[config.mk]
export PLATFORM = asap7
export DESIGN_NAME = systolic_skew_feeder
export DESIGN_NICKNAME = d
export VERILOG_FILES = /design/src/rtl/systolic_pkg.sv /design/src/rtl/skew_delay_line.sv /design/src/rtl/systolic_skew_feeder.sv
export SDC_FILE = /design/constraint.sdc
export NUM_CORES = 1
export LEC_CHECK = 0
export BUFFER_PORTS_ARGS = -buffer_cell BUFx2_ASAP7_75t_R
export CORE_MARGIN = 1
export CORE_UTILIZATION = 45
export CORNER = BC
export CTS_BUF_LIST = BUFx8_ASAP7_75t_R
export DETAILED_ROUTE_END_ITERATION = 8
export PLACE_DENSITY = 0.71
export SLEW_MARGIN = 10
export SYNTH_ARGS = -nofsm -noshare
export SYNTH_HDL_FRONTEND = slang
export SYNTH_HIERARCHICAL = 1
export SYNTH_MINIMUM_KEEP_SIZE = 0
export SYNTH_SLANG_ARGS = --single-unit
[constraint.sdc]
# times in ps, capacitances in fF
create_clock -name clk -period 440 [get_ports clk]
set_input_delay 22 -clock clk [delete_from_list [all_inputs] [get_ports clk]]
set_output_delay 22 -clock clk [all_outputs]
set_load 5 [all_outputs]
[src/rtl/systolic_pkg.sv]
// Shared types and defaults for the systolic array feeder slice.
package systolic_pkg;

   localparam int unsigned N_DEF       = 4;
   localparam int unsigned W_DEF       = 4;
   localparam int unsigned MAC_LAT_DEF = 1;

   typedef enum logic [2:0] {
      IDLE,
      CLEAR,
      STREAM,
      FLUSH,
      DONE
   } feeder_state_t;

   // The last operand reaches PE(N-1,N-1) after both skews, then needs MAC_LAT to land.
   function automatic int unsigned flush_cycles(input int unsigned n, input int unsigned mac_lat);
      return 2 * (n - 1) + mac_lat;
   endfunction

endpackage

[src/rtl/skew_delay_line.sv]
// Fixed-depth operand delay for one array edge lane; DEPTH=0 is a pass-through.
module skew_delay_line
   import systolic_pkg::*;
#(
   parameter int unsigned DEPTH = 1,
   parameter int unsigned W     = W_DEF
) (
   input  logic         clk,
   input  logic         res,
   input  logic [W-1:0] d,
   output logic [W-1:0] q
);

   generate
      if (DEPTH == 0) begin : g_wire
         logic unused_ctrl;
         assign unused_ctrl = clk ^ res;
         assign q = d;
      end else begin : g_shift
         logic [W-1:0] sr [DEPTH];

         always_ff @(posedge clk) begin
            if (!res) begin
               for (int unsigned k = 0; k < DEPTH; k++) sr[k] <= '0;
            end else begin
               sr[0] <= d;
               for (int unsigned k = 1; k < DEPTH; k++) sr[k] <= sr[k-1];
            end
         end

         assign q = sr[DEPTH-1];
      end
   endgenerate

endmodule

[src/rtl/systolic_skew_feeder.sv]
// Diagonal operand skew and clear/flush sequencing for the NxN MAC array.
// Optional FEEDER_BEAT_COUNT_EN adds beat_cnt and a sticky err_overflow.
module systolic_skew_feeder
   import systolic_pkg::*;
#(
   parameter int unsigned N       = N_DEF,
   parameter int unsigned W       = W_DEF,
   parameter int unsigned MAC_LAT = MAC_LAT_DEF
) (
   input  logic           clk,
   input  logic           res,
   input  logic           start,
   input  logic           in_valid,
   output logic           in_ready,
   input  logic [N*W-1:0] in_a,
   input  logic [N*W-1:0] in_b,
   input  logic           in_last,
   output logic [N*W-1:0] out_a,
   output logic [N*W-1:0] out_b,
   output logic           mac_clr,
   output logic           busy,
   output logic           done
`ifdef FEEDER_BEAT_COUNT_EN
   ,
   output logic [7:0]     beat_cnt,
   output logic           err_overflow
`endif
);

   localparam int unsigned FLUSH_CYC = flush_cycles(N, MAC_LAT);
   localparam int unsigned CW        = $clog2(FLUSH_CYC + 1);

   feeder_state_t  state;
   logic [CW-1:0]  flush_cnt;
   logic           accept;
   logic [N*W-1:0] stage_a;
   logic [N*W-1:0] stage_b;

   // in_ready is a registered copy of (state == STREAM), so this is the handshake.
   assign accept = in_valid && in_ready;

   always_ff @(posedge clk) begin
      if (!res) begin
         state     <= IDLE;
         flush_cnt <= '0;
         in_ready  <= 1'b0;
         mac_clr   <= 1'b0;
         busy      <= 1'b0;
         done      <= 1'b0;
      end else begin
         mac_clr <= 1'b0;
         done    <= 1'b0;
         case (state)
            IDLE: begin
               if (start) begin
                  state   <= CLEAR;
                  mac_clr <= 1'b1;
                  busy    <= 1'b1;
               end
            end
            CLEAR: begin
               state    <= STREAM;
               in_ready <= 1'b1;
            end
            STREAM: begin
               if (accept && in_last) begin
                  state     <= FLUSH;
                  in_ready  <= 1'b0;
                  flush_cnt <= CW'(FLUSH_CYC);
               end
            end
            FLUSH: begin
               if (flush_cnt <= CW'(1)) begin
                  state <= DONE;
                  done  <= 1'b1;
               end else begin
                  flush_cnt <= flush_cnt - 1'b1;
               end
            end
            DONE: begin
               state <= IDLE;
               busy  <= 1'b0;
            end
            default: begin
               state    <= IDLE;
               in_ready <= 1'b0;
               busy     <= 1'b0;
            end
         endcase
      end
   end

   // Stage 0 is shared by every lane; non-accept cycles inject zeros (0*0 is harmless to the sums).
   always_ff @(posedge clk) begin
      if (!res) begin
         stage_a <= '0;
         stage_b <= '0;
      end else begin
         stage_a <= accept ? in_a : '0;
         stage_b <= accept ? in_b : '0;
      end
   end

   for (genvar i = 0; i < N; i++) begin : g_lane
      skew_delay_line #(.DEPTH(i), .W(W)) u_skew_a (
         .clk (clk),
         .res (res),
         .d   (stage_a[i*W +: W]),
         .q   (out_a[i*W +: W])
      );
      skew_delay_line #(.DEPTH(i), .W(W)) u_skew_b (
         .clk (clk),
         .res (res),
         .d   (stage_b[i*W +: W]),
         .q   (out_b[i*W +: W])
      );
   end

`ifdef FEEDER_BEAT_COUNT_EN
   always_ff @(posedge clk) begin
      if (!res) begin
         beat_cnt     <= '0;
         err_overflow <= 1'b0;
      end else if (state == IDLE && start) begin
         beat_cnt     <= '0;
         err_overflow <= 1'b0;
      end else if (accept) begin
         if (beat_cnt == 8'hFF) err_overflow <= 1'b1;
         else                   beat_cnt     <= beat_cnt + 8'd1;
      end
   end
`endif

endmodule

# Yosys cells after proc, flatten, opt, wreduce, memory -nomap -nowiden
# Memory sizes are Yosys's and may differ from the RTL's.
# Cells that the tools add are included.
dict set report word_totals {
  regBits 42
  memories 6
  word_cells 80
  output_inout_bits 36
  inputBits 37
  mem_bits_rw 48
}
# name words width read_ports rd_clocked_by_memory_dff write_ports line
set mem_list {}
lappend mem_list {{g_lane[3].u_skew_a.g_shift.sr} 3 4 3 0 3 skew_delay_line.sv:20} ;# logic [W-1:0] sr [DEPTH];
lappend mem_list {{g_lane[3].u_skew_b.g_shift.sr} 3 4 3 0 3 skew_delay_line.sv:20}
lappend mem_list {{g_lane[2].u_skew_a.g_shift.sr} 2 4 2 0 2 skew_delay_line.sv:20}
lappend mem_list {{g_lane[2].u_skew_b.g_shift.sr} 2 4 2 0 2 skew_delay_line.sv:20}
lappend mem_list {{g_lane[1].u_skew_a.g_shift.sr} 1 4 1 0 1 skew_delay_line.sv:20}
lappend mem_list {{g_lane[1].u_skew_b.g_shift.sr} 1 4 1 0 1 skew_delay_line.sv:20}
dict set report op_classes {
  eq_ne 8
  mux 29
  n_lt_le_gt_ge 1
  bitwise_logic 12
  addsub 1
  n_reduce_logical 15
}
# op count
set op_table {}
lappend op_table {{$mux 4} 12}
lappend op_table {{$mux 3} 5}
lappend op_table {{$pmux 3 s4} 1}
lappend op_table {{$or 1x1->1} 10}
lappend op_table {{$reduce_and 2->1} 5}
lappend op_table {{$mux 1} 8}
lappend op_table {{$ne 2x2->1 const B} 4}
lappend op_table {{$reduce_or 4->1} 2}
lappend op_table {{$eq 3x2->1 const B} 2}
lappend op_table {{$pmux 3 s2} 1}
lappend op_table {{$reduce_and 3->1} 2}
lappend op_table {{$reduce_or 3->1} 2}
lappend op_table {{$eq 3x1->1 const B} 1}
lappend op_table {{$eq 3x3->1 const B} 1}
lappend op_table {{$le 3x1->1 const B} 1}
lappend op_table {{$logic_not 3->1} 1}
lappend op_table {{$pmux 1 s3} 1}
lappend op_table {{$sub 3x1->3 const B} 1}
lappend op_table {{$logic_and 1x1->1} 2}
lappend op_table {{$not 1->1} 2}
lappend op_table {{$pmux 1 s2} 1}
lappend op_table {{$reduce_bool 2->1} 1}

# Longest topological paths before layout
# Gate-level depths: netlist of the first run.
dict set report depth {
  word_depth 4
  mapped_depth 5
  depth_no_buf 4
}

# Cells and area by module
# The synthesis of the first run kept the hierarchy.
# module cells_each seq_area_each_um2 instances area_each_um2
set by_module_without_submodules {}
lappend by_module_without_submodules {systolic_skew_feeder 161 12.247 1 21.462}
lappend by_module_without_submodules {{skew_delay_line at g_lane[3].u_skew_a ...} 41 3.499 2 5.511}
lappend by_module_without_submodules {{skew_delay_line at g_lane[2].u_skew_a ...} 28 2.333 2 3.674}
lappend by_module_without_submodules {{skew_delay_line at g_lane[1].u_skew_a ...} 12 1.166 2 1.691}
lappend by_module_without_submodules {{skew_delay_line at g_lane[0].u_skew_a ...} 4 0.000 2 0.292}

# Worst setup path after synthesis of the first run
# No wires, ideal clock.
dict set report synth_timing {
  path_kind {reg-to-reg}
  start {reg state[1]}
  end {reg flush_cnt[0]}
  required_ps 424.8
  n_path_buf 0
  stages_incl_launch_ff 5
  setup_time_ps 15.2
  t_arrival_ps 130.2
  setup_slack_ps 294.6
  cell_sequence {DFFHQNx1 -> INVx1 -> AND3x4 -> AO221x1 -> OA211x2}
}
dict set report synth_via {
  elab_chain_len 3
  elab_cells_between_ends 7
  classes_between {eq/ne: 4; mux: 1; reduce/logical: 2}
}
# element line
set synth_lines {}
lappend synth_lines {{start, declared} systolic_skew_feeder.sv:33} ;# feeder_state_t state;
lappend synth_lines {{start signal, assigned} systolic_skew_feeder.sv:44} ;# state <= IDLE;
lappend synth_lines {{start signal, assigned} systolic_skew_feeder.sv:56} ;# state <= CLEAR;
lappend synth_lines {{start signal, assigned} systolic_skew_feeder.sv:62} ;# state <= STREAM;
lappend synth_lines {{$eq 3x2->1} systolic_skew_feeder.sv:53} ;# case (state)
lappend synth_lines {{$ne 2x2->1 (no source line) / $reduce_bool 2->1 (equally long branches)} -}
lappend synth_lines {{$reduce_and 3->1 (no source line)} -}
lappend synth_lines {{end signal, assigned} systolic_skew_feeder.sv:69} ;# flush_cnt <= CW'(FLUSH_CYC);
lappend synth_lines {{end signal, assigned} systolic_skew_feeder.sv:77} ;# flush_cnt <= flush_cnt - 1'b1;
lappend synth_lines {{end, declared} systolic_skew_feeder.sv:34} ;# logic [CW-1:0] flush_cnt;
# Several ways; a longest one is shown, not always the timed one.
# A chain may end at the register's enable or synchronous reset.

# Worst setup path in the final report of the first run
dict set report layout_timing {
  start {in res}
  end {reg stage_a[12]}
}
dict set report layout_via {
  elab_chain_len 1
}
# element line
set layout_lines {}
lappend layout_lines {{start, declared} systolic_skew_feeder.sv:11} ;# input logic res,
lappend layout_lines {{$reduce_and 2->1 (no source line)} -}
lappend layout_lines {{end signal, assigned} systolic_skew_feeder.sv:99} ;# stage_a <= accept ? in_a : '0;
lappend layout_lines {{end, declared} systolic_skew_feeder.sv:36} ;# logic [N*W-1:0] stage_a;
# Every way passes these cells.

==> reports/qor.csv, run 1 <==
stage,metric,value,unit
timing,post-layout min period,190,ps
worst_setup_path,Reg-to-Reg End,stage_a[12],
timing,Hold Worst Slack,5.15,ps
logic_synthesis,synthesized-area fraction occupied by adder cells,0,%
route,Avg WL per Cell,1.06,um
route,DR vias,2290,
route,# DRC,0,
grt,number of global-route vias before repair,2366,
logic_synthesis,compound-cell area share of the yosys netlist,3.33,%
worst_hold_path,Hold Path Depth,3,
worst_setup_path,crit end category,register,
grt,gr usage total,5.10,%
placed_design,Placer Congestion,0.522,
route,final WL,520,um
grt,largest net degree at the start of global routing,62,
finish,P&R area growth vs syn,20.8,%
job,max cap viols,0,
cts,CTS root buf,BUFx8,
placed_design,port buffer count,72,
timing,Final Cycle Share,43.1,%
cts,worst skew pair latency,40,ps
worst_setup_path,CP Class,input port to register,
finish,final layout net count,450,
route,DR iter-0 viols,38,
pwr,sequential share of power,55.5,%
cts,TritonCTS Buffers,9,
floorplan,Die ar.,141,um^2
worst_setup_path,CP max stage delay,86,ps
pwr,net switching power,0.124,mW
floorplan,initial core utilization,45.8,%
logic_synthesis,Yosys reg bits,90,
worst_setup_path,startpoint types,input port,
worst_hold_path,Min-Delay Path Class,input port to register,
logic_synthesis,Synth cell types,22,
worst_hold_path,hold wc startpoint,in_a[7],
route,Post-DRT Antenna Nets,0,
floorplan,core area,95.5,um^2
logic_synthesis,syn_nets,368,
logic_synthesis,Netlist Area Pre-Place,43.8,um^2
finish,share of cells above drive strength 1,50.6,%
worst_setup_path,worst-path cell chain,BUFx2 -> AND3x1 -> AND2x2,
logic_synthesis,post-synthesis xor/xnor area fraction,0,%
worst_setup_path,critical path's top delay family,simple AND/OR/NAND/NOR gates,
floorplan,Core Rows,36,
pwr,switching share of power,21.2,%
worst_setup_path,slowest CP cell,AND3x1,
worst_setup_path,WP data arrival,221,ps
pwr,Peak supply drop,0.00376,V
timing,Slew @ Worst Pin,156,ps
timing,Hold Fails Final Rpt,0,
finish,# diodes,0,
cts,Clock Pin Slew Worst Setup and Hold Paths,13,ps
pwr,Internal,0.460,mW
route,Via density,4.68,
pwr,Pleak,32.9,nW
floorplan,IO Count,73,
worst_setup_path,reg2reg setup slack,264,ps
cts,Longest Clk Path Bufs,2,
floorplan,die width,11.9,um
timing,Final Skew,1.92,ps
pwr,Clock Power Share,36.8,%
cts,clock sink count,90,
timing,setup TNS,0,ps
worst_setup_path,depth of the most critical reg-to-reg path,3,
logic_synthesis,syn avg cell area,0.132,um^2
worst_hold_path,Worst Hold Path EP,stage_a[7],
worst_setup_path,Worst EP required,472,ps
cts,H-tree Lvls,3,
route,Detailed Routing Iterations Pass 1,2,
cts,CTS resizes,0,
logic_synthesis,YS warnings,42,
grt,first-pass GRT wire length,900,um
worst_setup_path,Bufs and invs on worst path,1,
floorplan,Die Y,11.9,um
timing,max-slew violations,0,
pwr,Logic pwr share,7.7,%
logic_synthesis,largest family of logic cells by synthesized area,simple AND/OR/NAND/NOR gates,
placed_design,post-detail-place hpwl,371,um
logic_synthesis,sequential area share after synthesis,59.9,%
timing,slew margin rel.,51.4,%
logic_synthesis,Post-Syn Instances,331,
timing,f_max,5.27,GHz
timing,RSZ-0062 raised after global routing,no,
pwr,pwr dens,11000,mW/mm^2
worst_setup_path,FF-to-FF Start,in_ready,
timing,Final Setup Violations,0,
worst_setup_path,CP max FO,61,
cts,CTS tree,done,
logic_synthesis,simple-gate portion of the synthesized area,21.3,%
outcome,status,completed,
grt,"Remaining Overflow, GRT",0,
==> repair_timing <==
action                     in CTS  in global routing
hold endpoints to repair       32                  0
setup endpoints to repair       0                  0
hold buffers                   32                  0
setup buffers                   0                  0
==> synthesized netlist by cell type <==
| master | instances | share of area [%] |
|---|---|---|
| AND2x2 | 82 | 16 |
| AND2x4 | 2 | 0.67 |
| AND3x1 | 4 | 0.80 |
| AND3x4 | 1 | 0.47 |
| AND4x1 | 2 | 0.47 |
| AND4x2 | 1 | 0.27 |
| AO21x1 | 3 | 0.60 |
| AO221x1 | 1 | 0.33 |
| AO32x1 | 2 | 0.53 |
| AOI21x1 | 1 | 0.27 |
| BUFx2 | 29 | 4.8 |
| BUFx6f | 4 | 1.3 |
| DFFHQNx1 | 90 | 60 |
| INVx1 | 90 | 9.0 |
| INVx2 | 1 | 0.13 |
| INVx3 | 1 | 0.17 |
| NAND2x1 | 6 | 1.2 |
| OA211x2 | 4 | 1.1 |
| OAI21x1 | 2 | 0.53 |
| OR2x2 | 1 | 0.20 |
| OR3x1 | 3 | 0.60 |
| OR5x1 | 1 | 0.27 |
==> per-stage QoR <==
stage	std cells	cell area [um^2]	util (%)	worst slack, ps	power, mW
global placement	442	48.4	50.7	216	0.372
finish	489	52.9	55.4	250	0.583
floorplan	331	43.8	-	295	0.362
global route	489	52.9	55.4	250	0.598
CTS	489	52.9	55.4	261	0.587
detailed placement	442	48.4	50.7	214	0.373
==> tightest hold or removal path, stage by stage <==
cell and delay [ps]:
BUFx2 11, BUFx2 12, AND2x2 13
==> sequential cells by signal (all words and copies together) (netlist names), 3 cells and up <==
register                    flops
flush_cnt                       3
g_lane.u_skew_a/g_shift.sr     24
g_lane.u_skew_b/g_shift.sr     24
stage_a                        16
stage_b                        16
state                           3
==> layer usage <==
layer	track usage, %	vias up	wire [um]	share of wire [%]
M6	0	0	0	0
M1	-	1074	-	-
M4	3.72	47	60	12
M2	8.65	1056	184	35
M3	9.85	113	228	44
M5	3.10	0	47	9.0
M7	0	-	0	0
==> worst max path at each step <==
stage               startpoint           end  slack [ps]  depth (start not counted)
finish                     res   stage_a[12]         250                          3
global route               res    stage_a[2]         250                          3
CTS                        res   stage_a[12]         261                          3
detailed placement         res   stage_a[12]         214                          3
global placement           res   stage_a[15]         216                          3
floorplan             state[1]  flush_cnt[0]         295                          4
==> power by group through the flow <==
stage	Combinational, mW	Clock [mW]	Sequential [mW]
floorplan	0.0299	0	0.332
global placement	0.0385	0	0.334
detailed placement	0.0389	0	0.334
CTS	0.0451	0.218	0.324
global route	0.0469	0.227	0.324
finish	0.0448	0.215	0.324
==> cells in the final DEF, fill, tap and decap left out <==
master    count
AND2x2       82
OA211x2       4
AO21x1        3
OR2x2         1
AND4x1        2
INVx1        91
AND3x4        1
AND2x4        2
BUFx2       104
AND4x2        1
INVx2         4
AOI21x1       1
OAI21x1       2
AO32x1        2
OR5x1         1
BUFx8        11
INVx3         1
NAND2x1       6
AO221x1       1
OR3x1         3
AND3x1        4
DFFHQNx1     90
==> cell type report <==
class                           instances  area (um^2)
Clock inverter                          4        0.219
Fill cell                             493         42.6
Clock buffer                           11         1.92
Tap cell                               72         2.10
Inverter                               92         4.07
Sequential cell                        90         26.2
Timing Repair Buffer                  104         7.58
Multi-Input combinational cell        116         10.8
==> cell families (layout without fill, tap and decap cells) <==
| kind of cell | count (synthesis) | after routing |
|---|---|---|
| buffers and inverters | 125 | 211 |
| DFF | 90 | 90 |
| AOI/OAI and AO/OA | 13 | 13 |
| and+or+nand+nor | 103 | 103 |
Note: power is estimated with default switching activity, not from simulation.
==> run 2: changes to the inputs <==
--- a/config.mk
+++ b/config.mk
@@ -5,6 +5,7 @@
 export SDC_FILE = /design/constraint.sdc
 export NUM_CORES = 1
 export LEC_CHECK = 0
+export ABC_AREA = 1
 export BUFFER_PORTS_ARGS = -buffer_cell BUFx2_ASAP7_75t_R
 export CORE_MARGIN = 1
 export CORE_UTILIZATION = 45
==> constraint.sdc (replaced) <==
# times in ps, capacitances in fF
create_clock -name clk -period 178 [get_ports clk]
set_input_delay 8.9 -clock clk [delete_from_list [all_inputs] [get_ports clk]]
set_output_delay 8.9 -clock clk [all_outputs]
set_load 5 [all_outputs]
==> run 2 against run 1 <==
Net effect:
- first-iteration DRC count is 71% higher
- combinational power increased to 3.7 times the previous value
- final cell count increased by 9.4%
- via count is 18% higher
- synthesized cell count stayed put
- setup slack got worse by 240 ps
- sequential power grew 150%
- clock power increased by 140%
- critical path type is now register to primary output
- critical endpoint is now in_ready
- largest power group unchanged
==> reports/qor.csv, run 2 <==
stage,metric,value,unit,change
cts,worst skew pair latency,40,ps,about the same
cts,Clock Pin Slew Worst Setup and Hold Paths,14,ps,was 13 ps
grt,gr usage total,6.06,%,was 5.10%
worst_setup_path,CP max FO,26,,was 61
worst_setup_path,startpoint types,register,,was input port
cts,Longest Clk Path Bufs,2,,unchanged
route,M3 wire len,341,um,was 228 um
route,WL M2,235,um,was 184 um
outcome,status,completed,,unchanged
floorplan,Die Y,12.1,um,was 11.9 um
logic_synthesis,YS warnings,42,,unchanged
placed_design,Placer Congestion,0.553,,was 0.522
timing,max-slew violations,0,,unchanged
cts,# Post-CTS Setup Buffers,0,,unchanged
worst_setup_path,Worst EP required,169,ps,was 472 ps
worst_setup_path,WP data arrival,157,ps,was 221 ps
grt,first-pass GRT wire length,1.16,mm,was 900 um
cts,CTS tree,done,,unchanged
cts,CTS root buf,BUFx8,,unchanged
logic_synthesis,top-count cell post-synth,DFFHQNx1,,
logic_synthesis,ys flop type,DFFHQNx1,,unchanged
cts,clock sink count,90,,unchanged
finish,"leading cell type in the layout, fill and taps excluded",BUFx2,,unchanged
floorplan,core area,101,um^2,was 95.5 um^2
timing,post-layout min period,166,ps,
worst_setup_path,crit end category,primary output,,was register
route,# DRC,0,,unchanged
logic_synthesis,Post-Syn Instances,331,,unchanged
route,Detailed Routing Iterations Pass 1,2,,unchanged
finish,Largest regs,"g_lane.u_skew_a/g_shift.sr x24, g_lane.u_skew_b/g_shift.sr x24",,unchanged
logic_synthesis,Synth cell types,23,,was 22
logic_synthesis,Yosys reg bits,90,,unchanged
finish,most frequent cells in the layout,"BUFx2 (147), DFFHQNx1 (90), INVx1 (70)",,"was BUFx2 (104), INVx1 (91), DFFHQNx1 (90)"
timing,Slew @ Worst Pin,71.7,ps,was 156 ps
worst_setup_path,CP Class,register to primary output,,was input port to register
placed_design,port buffer count,72,,unchanged
route,highest routed layer,M5,,unchanged
timing,RSZ-0062 raised after global routing,no,,unchanged
placed_design,post-detail-place hpwl,467,um,was 371 um
floorplan,Die ar.,148,um^2,was 141 um^2
finish,# diodes,0,,unchanged
finish,share of cells above drive strength 1,46.9,%,was 50.6%
timing,setup TNS,0,ps,unchanged
worst_hold_path,Min-Delay Path Class,input port to register,,unchanged
logic_synthesis,Post-synth ARST share,0,%,unchanged
grt,largest net degree at the start of global routing,27,,was 62
pwr,Pleak,34.7,nW,was 32.9 nW
logic_synthesis,top-area cell type share of the netlist area,56.6,%,was 59.9%
finish,final layout net count,494,,was 450
floorplan,initial core utilization,45.9,%,was 45.8%
logic_synthesis,syn_nets,368,,unchanged
route,final WL,676,um,was 520 um
route,Post-DRT Antenna Nets,0,,unchanged
logic_synthesis,"area leader, netlist",DFFHQNx1,,unchanged
timing,Final Setup Violations,0,,unchanged
logic_synthesis,Netlist Area Pre-Place,46.3,um^2,was 43.8 um^2
pwr,Peak supply drop,0.00958,V,was 0.00376 V
route,M4 wire len,52,um,was 60 um
route,Via density,5.07,,was 4.68
finish,multi-input logic area,13.5,um^2,was 10.8 um^2
timing,slew margin rel.,77.6,%,was 51.4%
route,DR vias,2713,,was 2290
floorplan,die width,12.1,um,was 11.9 um
grt,"Remaining Overflow, GRT",0,,unchanged
floorplan,IO Count,73,,unchanged
grt,number of global-route vias before repair,2827,,was 2366
logic_synthesis,sequential area share after synthesis,56.6,%,was 59.9%
cts,H-tree Lvls,3,,unchanged
route,Avg WL per Cell,1.26,um,was 1.06 um
finish,fillers,477,,was 493
job,max cap viols,0,,unchanged
timing,Final Cycle Share,93.4,%,
logic_synthesis,Synth area leaders,"DFFHQNx1 (57%), AND4x1 (7.0%), INVx1 (6.5%), BUFx2 (5.3%), AND2x2 (4.9%)",,"was DFFHQNx1 (60%), AND2x2 (16%), INVx1 (9.0%), BUFx2 (4.8%), BUFx6f (1.3%)"
timing,f_max,6.01,GHz,
finish,P&R area growth vs syn,27.3,%,was 20.8%
timing,Hold Fails Final Rpt,0,,unchanged
pwr,Final Power,1.47,mW,was 0.583 mW
logic_synthesis,Synth top cells by count,"DFFHQNx1 (90), INVx1 (69), BUFx2 (34), AND4x1 (32), AND2x2 (26)",,"was DFFHQNx1 (90), INVx1 (90), AND2x2 (82), BUFx2 (29), NAND2x1 (6)"
floorplan,Core Rows,37,,was 36
pwr,pwr dens,25000,mW/mm^2,was 11000 mW/mm^2
cts,TritonCTS Buffers,9,,unchanged
logic_synthesis,syn avg cell area,0.140,um^2,was 0.132 um^2
finish,Storage cell area,26.2,um^2,unchanged
timing,Final Skew,1.96,ps,was 1.92 ps
route,DR iter-0 viols,65,,was 38
run 2: cell types whose count changed after synthesis, sizes merged, moves of 4 or more:
| cell | delta |
|---|---|
| NOR2 | +33 |
| AND2 | -58 |
| BUF | +4 |
| OA211 | -4 |
| INV | -15 |
| AND4 | +30 |
| AOI21 | +6 |
| NAND3 | +6 |
run 2: final timing paths:
kind / startpoint / to / slack, ps / cells after the start
min reg2reg: g_lane[3].u_skew_a/g_shift.sr[0][7] / g_lane[3].u_skew_a/g_shift.sr[0][11] / 32 / 1
min: in_b[3] / stage_b[3] / 2 / 4
max reg2reg: state[2] / flush_cnt[1] / 20 / 5
max: in_ready / in_ready / 12 / 3
run 2: what timing repair did:
| item | in CTS | in global routing |
|---|---|---|
| hold buffers | 75 | 0 |
| setup endpoints to repair | 1 | 1 |
| resized for setup | 1 | 1 |
| hold endpoints to repair | 35 | 0 |
run 2: cell type report:
| cell class | instances | share of cell area [%] |
|---|---|---|
| Tap cell | 74 | 3.66 |
| Clock buffer | 9 | 2.67 |
| Multi-Input combinational cell | 127 | 22.9 |
| Sequential cell | 90 | 44.5 |
| Clock inverter | 6 | 0.717 |
| Inverter | 77 | 6.31 |
| Timing Repair Buffer | 152 | 19.2 |
run 2: power breakdown:
group	total, mW	switching [mW]	leakage (nW)	internal, mW
logic	0.166	0.0897	18.2	0.0761
registers	0.801	0.0123	14.8	0.789
clock network	0.507	0.263	1.65	0.244
run 2: metrics by stage:
step	area, um^2	utilization, %	std cells	worst slack (ps)	hold WS, ps
final	59.0	58.4	535	11.7	2.47
after global routing	59.0	58.4	535	3.54	1.25
after CTS	58.9	58.4	535	4.17	1.85
after detailed placement	51.4	51.0	445	23.9	22.2
after global placement	51.4	51.0	445	25.6	22.1
after floorplan	46.3	-	331	38.4	9.26
run 2: cells by family (layout without fill, tap and decap cells):
family / Yosys count / count (layout) / synth area share (%)
xor+xnor: 1 / 1 / 0.346
simple gates: 112 / 112 / 25.2
flops: 90 / 90 / 56.6
compound gates: 14 / 14 / 3.59
buf+inv: 114 / 244 / 14.2
run 2: routing by layer:
metal | track usage, % | vias up
M6 | 0 | 0
M1 | - | 1224
M5 | 2.92 | 0
M3 | 12.9 | 123
M4 | 3.09 | 58
M7 | 0 | -
M2 | 10.7 | 1308
run 2: worst max-delay path, stage by stage, from the launching register on:
cell and delay [ps]:
DFFHQNx1 39, INVx2 21, BUFx6f 25, BUFx2 25
